===== config.mk =====
export PLATFORM = ihp-sg13g2
export DESIGN_NAME = dir_ctrl
export DESIGN_NICKNAME = d
export VERILOG_FILES = /design/src/rtl/dir_ctrl.sv
export SDC_FILE = /design/constraint.sdc
export NUM_CORES = 1
export LEC_CHECK = 0
export ABC_AREA = 1
export BUFFER_PORTS_ARGS = -buffer_cell sg13g2_buf_2
export CAP_MARGIN = 0
export CORE_MARGIN = 20
export CORE_UTILIZATION = 60
export CTS_CLUSTER_SIZE = 8
export DETAILED_ROUTE_END_ITERATION = 6
export GPL_TIMING_DRIVEN = 0
export PLACE_DENSITY = 0.88
export SLEW_MARGIN = 10
export SYNTH_ARGS = -nofsm -noshare
export SYNTH_HDL_FRONTEND = slang
export SYNTH_SLANG_ARGS = --single-unit
export TNS_END_PERCENT = 30

===== constraint.sdc =====
create_clock -name clk -period 1.95 [get_ports clk]
set_input_delay 0.0975 -clock clk [delete_from_list [all_inputs] [get_ports clk]]
set_output_delay 0.0975 -clock clk [all_outputs]
set_load 0.01 [all_outputs]

===== src/rtl/dir_ctrl.sv =====
// Direction-button conditioner for the snek core: synchronize, debounce, detect
// presses, and commit a filtered heading on the game tick.
module dir_ctrl #(
  parameter int DEBOUNCE_CYCLES = 250000,
  parameter int CNT_W           = 18
) (
  input  logic       clk,
  input  logic       rst,
  input  logic [3:0] buttons,
  input  logic       tick,
  output logic [1:0] dir,
  output logic       turned,
  output logic       started,
  output logic [3:0] db_buttons
);

  localparam logic [CNT_W-1:0] CNT_MAX = CNT_W'(DEBOUNCE_CYCLES - 1);

  logic [3:0]       sync1_q, sync2_q;
  logic [CNT_W-1:0] cnt_q [4];
  logic [CNT_W-1:0] cnt_d [4];
  logic [3:0]       db_q, db_d;
  logic [3:0]       db_out_q;
  logic [3:0]       db_prev_q;
  logic [3:0]       press_q, press_d;
  logic [1:0]       pend_q, pend_d;
  logic             pend_valid_q, pend_valid_d;
  logic [1:0]       dir_q, dir_d;
  logic             turned_q, turned_d;
  logic             started_q, started_d;

  logic             req_valid;
  logic [1:0]       req;
  logic             commit;
  logic [1:0]       dir_next;
  logic             accept;

  // Counter only advances while the synchronized level disagrees with db,
  // and clears on acceptance, so it never exceeds DEBOUNCE_CYCLES-1.
  always_comb begin
    for (int i = 0; i < 4; i++) begin
      cnt_d[i] = '0;
      db_d[i]  = db_q[i];
      if (sync2_q[i] != db_q[i]) begin
        if (cnt_q[i] == CNT_MAX) begin
          db_d[i] = sync2_q[i];
        end else begin
          cnt_d[i] = cnt_q[i] + 1'b1;
        end
      end
    end
  end

  // Press edges are taken from the retimed debounced level seen on db_buttons.
  always_comb begin
    press_d   = db_out_q & ~db_prev_q;
    started_d = started_q | (|press_d);
  end

  // Priority up > down > left > right; bit order is {up, down, left, right}.
  always_comb begin
    req_valid = |press_q;
    req       = 2'b11;
    if (press_q[3])      req = 2'b00;
    else if (press_q[2]) req = 2'b01;
    else if (press_q[1]) req = 2'b10;
    else                 req = 2'b11;
  end

  // Same-axis requests (same heading or its reverse) share dir bit 1.
  always_comb begin
    commit       = tick & pend_valid_q;
    dir_next     = commit ? pend_q : dir_q;
    accept       = req_valid && (req[1] != dir_next[1]);
    dir_d        = dir_next;
    turned_d     = commit;
    pend_d       = accept ? req : pend_q;
    pend_valid_d = accept | (pend_valid_q & ~commit);
  end

  always_ff @(posedge clk) begin
    if (rst) begin
      sync1_q      <= '0;
      sync2_q      <= '0;
      db_q         <= '0;
      db_out_q     <= '0;
      db_prev_q    <= '0;
      press_q      <= '0;
      pend_q       <= 2'b11;
      pend_valid_q <= 1'b0;
      dir_q        <= 2'b11;
      turned_q     <= 1'b0;
      started_q    <= 1'b0;
      for (int i = 0; i < 4; i++) cnt_q[i] <= '0;
    end else begin
      sync1_q      <= buttons;
      sync2_q      <= sync1_q;
      db_q         <= db_d;
      db_out_q     <= db_q;
      db_prev_q    <= db_out_q;
      press_q      <= press_d;
      pend_q       <= pend_d;
      pend_valid_q <= pend_valid_d;
      dir_q        <= dir_d;
      turned_q     <= turned_d;
      started_q    <= started_d;
      for (int i = 0; i < 4; i++) cnt_q[i] <= cnt_d[i];
    end
  end

  assign dir        = dir_q;
  assign turned     = turned_q;
  assign started    = started_q;
  assign db_buttons = db_out_q;

endmodule

==> summary.md, run 1 <==
| Metric | Value |
|---|---|
| Vias in the first global route | 3,291 |
| Avg Synthesized Cell Area | 16.9 um^2 |
| Share of cells above drive strength 1 | 0.0938 |
| TritonCTS clock tree | done |
| Lkg Pwr | 270 nW |
| Reg2reg end | cnt_q[2][17] |
| Worst-skew pair later-pin latency | 0.34 ns |
| Gpl congestion | 0.465 |
| Tap cells | 0 |
| Crit path max fanout | 4 |
| Slew @ Worst Pin | 0.357 ns |
| Global-route wire length before repair | 18,500 um |
| CTS clk-pin slew, worst paths | 0.04 ns |
| Final hold viol count | 0 |
| DRT Metal2 WL | 6340 um |
| Initial antenna violation count | 0 |
| Setup violations, final | 0 |
| Vias per cell | 5.21 |
| Max-fanout violation count | 1 |
| Post-CTS Setup Inserts | 0 |
| Initial Util | 0.619 |
| Die height | 157 um |
| Post-synthesis sequential element count | 103 |
| Clock Skew | 0.00537 ns |
| Endpoint, Worst Hold | db_q[0] |
| Failing checks | fanout limit |
| First-pass DRT Iterations | 4 |
| CTS Buffer Depth | 2 |
| # diodes | 0 |
| # H-tree levels | 4 |
| Final worst-path cycle share | 0.917 |
| Synth-to-layout area growth | 17.6% |
| Sequential area share after synthesis | 0.616 |
| RR Startpoint | cnt_q[2][0] |
| Ys Warns | 1 |
| Post-CTS Resized | 0 |
| I/O pin total | 15 |
| Die area | 24,600 um^2 |
| PwrDens | 420 nW/um^2 |
| Crit Path Class | reg2reg |
| Max_cap viols | 0 |
| Share of the synthesized area in the top cell type | 0.616 |
| Final design utilization | 0.728 |
| Placed insts | 609 |
| RSZ-0062 raised after global routing | false |
| Ys flop type | dfrbpq_1 |
| Inserted Clock Buffers | 17 |
| Final WS setup | 0.161 ns |
| Max-slew violation count | 0 |
| Max transition margin | 0.858 |
| Critical-path top delay cell | nand4_1 |
| Post-place setup slack | 0.206 ns |
| Final ANT Viol Nets | 0 |
| Total length of routed Metal3 wires | 4220 um |
| Worst path required time | 2.17 ns |
| Die extent in x | 157 um |
| Total gr overflow | 0 |
| Worst Setup End Kind | flip-flop |
| Syn Std Cell Area | 8190 um^2 |
| Clk sink count | 103 |
| PortBufs | 13 |
| Cells after Synth | 486 |
| Final wirelength | 10,800 um |
| Cell Rows | 30 |
| Fill cells | 590 |
| Metal4 WL | 283 um |
| GRT Util Overall | 0.0645 |
| Dominant cells by area after synthesis | dfrbpq_1, nor2_1, nor3_1, inv_1, nand2_1 |
| Total power | 4.05 mW |
| Arr. time, crit path | 2.01 ns |
| Cell taking the most area after synthesis | dfrbpq_1 |
| Root Driver | buf_4 |
| Hold_sp | rst |
| Hold path depth | 2 |
| Tmin final | 1.79 ns |
| Setup TNS | 0 ns |
| Worst hold-check slack | 0.0120 ns |
| CP Launch Type | flip-flop |
| DRC Markers | 0 |
| Fin cells | 640 |
| Fin area | 9630 um^2 |
| Largest stage delay on the critical path | 0.28 ns |
| HP Class | in2reg |
| Fmax | 559 MHz |
| Largest net degree at the start of global routing | 17 |
| Cell mode on critical path | nor3_2 |
| Status | complete, but fails checks |
| R2R depth | 9 |
| Fin nets | 640 |
| Post-DP HPWL | 8240 um |
| Initial DRC Count | 165 |
| Wirelength per Cell | 16.9 um |
| Placed inst area | 9110 um^2 |
| Routed via count | 3,333 |
| Critical path cell sequence | nand3_1 -> nor3_2 -> nand4_1 -> nor3_2 -> nand4_1 -> nor3_2 -> nand3_1 -> nand2b_2 -> nor2b_2 |
| Reg2Reg Setup Slack | 0.16 ns |
| Worst vdd ir | 4980 uV |
| Cell variety after synth | 25 |
| Core footprint | 13,200 um^2 |
-- registers in the layout, summed over array words and instances, names as in the netlist --
| register | flops |
|---|---|
| db_prev_q | 4 |
| db_buttons | 4 |
| db_q | 4 |
| sync1_q | 4 |
| press_q | 4 |
| started | 1 |
| sync2_q | 4 |
| cnt_q | 72 |
| pend_valid_q | 1 |
| pend_q | 2 |
| dir | 2 |
| turned | 1 |
-- cells in the mapped netlist (3+ instances only) --
| cell type | number |
|---|---|
| nor4_1 | 10 |
| nand3_1 | 16 |
| inv_1 | 69 |
| nor2_2 | 3 |
| a21oi_1 | 11 |
| nand4_1 | 9 |
| nor2b_1 | 15 |
| nor3_1 | 66 |
| nor3_2 | 6 |
| buf_1 | 7 |
| nor2_1 | 98 |
| nand2_2 | 8 |
| nand2b_1 | 3 |
| o21ai_1 | 13 |
| dfrbpq_1 | 103 |
| nor2b_2 | 12 |
| nand2_1 | 29 |
-- report_power, final --
part / internal (mW) / switching (mW)
clock: 0.633 / 0.497
combinational: 0.0170 / 0.0423
sequential: 2.85 / 0.00312
-- worst max path at each step --
| stage | start | to | slack, ns | depth (start not counted) |
|---|---|---|---|---|
| CTS | cnt_q[2][0] | cnt_q[2][17] | 0.20 | 9 |
| global route | cnt_q[2][0] | cnt_q[2][17] | 0.0008 | 9 |
| finish | cnt_q[2][0] | cnt_q[2][17] | 0.16 | 9 |
| detailed placement | cnt_q[2][0] | cnt_q[2][17] | 0.21 | 9 |
| floorplan | cnt_q[2][0] | cnt_q[2][17] | 0.50 | 9 |
| global placement | cnt_q[2][0] | cnt_q[2][17] | 0.31 | 9 |
-- routing by layer --
metal   vias to the layer above  track usage  part of all wire
Metal1                     1856            -                 -
Metal2                     1422        0.180              0.58
Metal3                       55       0.0881              0.39
Metal4                        0      0.00132             0.026
Metal5                        -            0                 0
-- cell usage in the layout, fill, tap and decap left out, drive strengths merged, types with 4 or more instances in the layout --
master / count
dfrbpq: 103
tiehi: 103
nor2: 101
inv: 78
nor3: 72
buf: 45
nand2: 37
nor2b: 27
nand3: 16
o21ai: 13
a21oi: 11
nor4: 10
nand4: 9
dlygate4sd3: 5
nand2b: 4
-- final cells by class --
class                   instances  area (um^2)  share of cell area
inverters                      69          376              0.0390
multi-input cells             306         2710               0.282
clock buffers                  17          392              0.0407
tie cells                     103          748              0.0776
clock inverters                 9         49.0             0.00509
repair buffers                 26          258              0.0268
flip-flops and latches        103         5050               0.524
plain buffers                   7         50.8             0.00528
-- critical path: cells and delay by family, from the launching register on --
kind	cells	cell delay, ns
AND/OR/NAND/NOR	9	1.45
flip-flops	1	0.21
-- cells by family (layout without fill, tap and decap cells) --
family                 count (synthesis)  count (layout)  share of synthesized area
other                                  1             103                   0.000886
buffers and inverters                 76             128                     0.0520
AO/OA/AOI/OAI                         26              26                     0.0295
XOR/XNOR                               2               2                    0.00354
flip-flops                           103             103                      0.616
AND/OR/NAND/NOR                      278             278                      0.298
-- timing repair --
| item | CTS | global route |
|---|---|---|
| endpoints found under the setup margin | 0 | 0 |
| hold buffers | 5 | 0 |
| endpoints found under the hold margin | 7 | 0 |
(Power assumes the default switching activity.)
==> run 2: changes to the inputs <==
- PLACE_DENSITY: 0.88 -> default
- PLACE_DENSITY_LB_ADDON: default -> 0.3
==> summary.md, run 2 (synthesized netlist as in run 1, its figures left out) <==
| Metric | Value |
|---|---|
| Vias per cell | 5.13 |
| Post-CTS Resized | 0 |
| Clock Skew | 0.00361 ns |
| First-pass DRT Iterations | 4 |
| Hold path depth | 2 |
| Fmax | 572 MHz |
| DRC Markers | 0 |
| Worst path required time | 2.16 ns |
| Global-route wire length before repair | 17,900 um |
| Endpoint, Worst Hold | db_q[0] |
| Share of cells above drive strength 1 | 0.0936 |
| Hold_sp | rst |
| Worst vdd ir | 11,200 uV |
| PortBufs | 13 |
| Vias in the first global route | 3,250 |
| Max transition margin | 0.871 |
| Synth-to-layout area growth | 17.7% |
| Reg2reg end | cnt_q[2][17] |
| Cell Rows | 30 |
| R2R depth | 9 |
| Arr. time, crit path | 1.96 ns |
| Final hold viol count | 0 |
| Cell mode on critical path | nor3_2 |
| Critical-path top delay cell | nand4_1 |
| Slew @ Worst Pin | 0.324 ns |
| Worst Setup End Kind | flip-flop |
| Critical path cell sequence | nand3_1 -> nor3_2 -> nand4_1 -> nor3_2 -> nand4_1 -> nor3_2 -> nand3_1 -> nand2b_2 -> nor2b_2 |
| PwrDens | 419 nW/um^2 |
| Root Driver | buf_4 |
| Reg2Reg Setup Slack | 0.20 ns |
| CTS Buffer Depth | 2 |
| Status | complete, but fails checks |
| Fin nets | 641 |
| Tmin final | 1.75 ns |
| RR Startpoint | cnt_q[2][0] |
| Post-place setup slack | 0.223 ns |
| Gpl congestion | 0.465 |
| Core footprint | 13,200 um^2 |
| Max_cap viols | 0 |
| Post-DP HPWL | 7860 um |
| Worst hold-check slack | 0.0318 ns |
| Final worst-path cycle share | 0.897 |
| Routed via count | 3,290 |
| Wirelength per Cell | 16.2 um |
| Setup TNS | 0 ns |
| # H-tree levels | 4 |
| Largest register FFs | 72 |
| HP Class | in2reg |
| Initial Util | 0.619 |
| Die extent in x | 157 um |
| Most frequent cells in the layout | dfrbpq_1, tiehi, nor2_1 |
| Crit path max fanout | 4 |
| Tap cells | 0 |
| # diodes | 0 |
| Max-fanout violation count | 1 |
| I/O pin total | 15 |
| Total gr overflow | 0 |
| Die height | 157 um |
| Largest stage delay on the critical path | 0.25 ns |
| RSZ-0062 raised after global routing | false |
| Clk sink count | 103 |
| GRT Util Overall | 0.0617 |
| Inserted Clock Buffers | 17 |
| Die area | 24,600 um^2 |
| Final WS setup | 0.201 ns |
| Setup violations, final | 0 |
| Failing checks | fanout limit |
| Initial DRC Count | 142 |
| Final wirelength | 10,400 um |
| Crit Path Class | reg2reg |
| Worst-skew pair later-pin latency | 0.33 ns |
| CTS clk-pin slew, worst paths | 0.04 ns |
| Biggest register | cnt_q |
| TritonCTS clock tree | done |
| Max-slew violation count | 0 |
| Final ANT Viol Nets | 0 |
| CP Launch Type | flip-flop |
| Lkg Pwr | 272 nW |
| Largest net degree at the start of global routing | 17 |
| Initial antenna violation count | 0 |
run 2: cell types whose count changed in the layout (fill, tap and decap cells not counted):
| cell | change |
|---|---|
| buf_1 | +1 |
run 2: through the flow:
stage / util / power [mW] / cell area, um^2 / std cells
2_1_floorplan: - / 2.92 / 8930 / 588
3_3_place_gp: 0.684 / 2.93 / 9050 / 601
3_5_place_dp: 0.689 / 2.94 / 9110 / 609
4_1_cts: 0.728 / 4.06 / 9630 / 640
5_1_grt: 0.729 / 4.14 / 9640 / 641
6_report: 0.729 / 4.04 / 9640 / 641
run 2: layout make-up:
class | instances | area, um^2
timing repair buffer | 27 | 265
tie | 103 | 748
clock inverter | 9 | 49.0
inverter | 69 | 376
sequential | 103 | 5050
clock buffer | 17 | 392
fill | 575 | 3590
buffer | 7 | 50.8
multi-input combinational | 306 | 2710
run 2: timing repair:
item / in CTS / in global routing
setup endpoints to repair: 0 / 1
setup buffers: 0 / 1
endpoints found under the hold margin: 7 / 0
hold buffers: 5 / 0
run 2: how the worst max path moves through the flow:
stage | endpoint | cells after the start | slack, ns | from
3_5_place_dp | cnt_q[2][17] | 9 | 0.22 | cnt_q[2][0]
2_1_floorplan | cnt_q[2][17] | 9 | 0.50 | cnt_q[2][0]
5_1_grt | cnt_q[2][17] | 9 | 0.003 | cnt_q[2][0]
4_1_cts | cnt_q[2][17] | 9 | 0.20 | cnt_q[2][0]
3_3_place_gp | cnt_q[2][17] | 9 | 0.30 | cnt_q[2][0]
6_report | cnt_q[2][17] | 9 | 0.20 | cnt_q[2][0]
run 2: routing by layer:
| layer | vias to the layer above | routed length, um | track usage |
|---|---|---|---|
| Metal1 | 1850 | - | - |
| Metal2 | 1385 | 5910 | 0.163 |
| Metal3 | 55 | 4200 | 0.0910 |
| Metal4 | 0 | 249 | 0.00113 |
| Metal5 | - | 0 | 0 |
run 2: critical path: cells and delay by family (launching register included):
family,cells,cell delay [ns]
and+or+nand+nor,9,1.42
DFF,1,0.21
run 2: report_power, final:
group          total, mW  switching (mW)  internal, mW
Clock               1.12           0.492         0.632
Sequential          2.86         0.00314          2.85
Combinational     0.0595          0.0424        0.0170
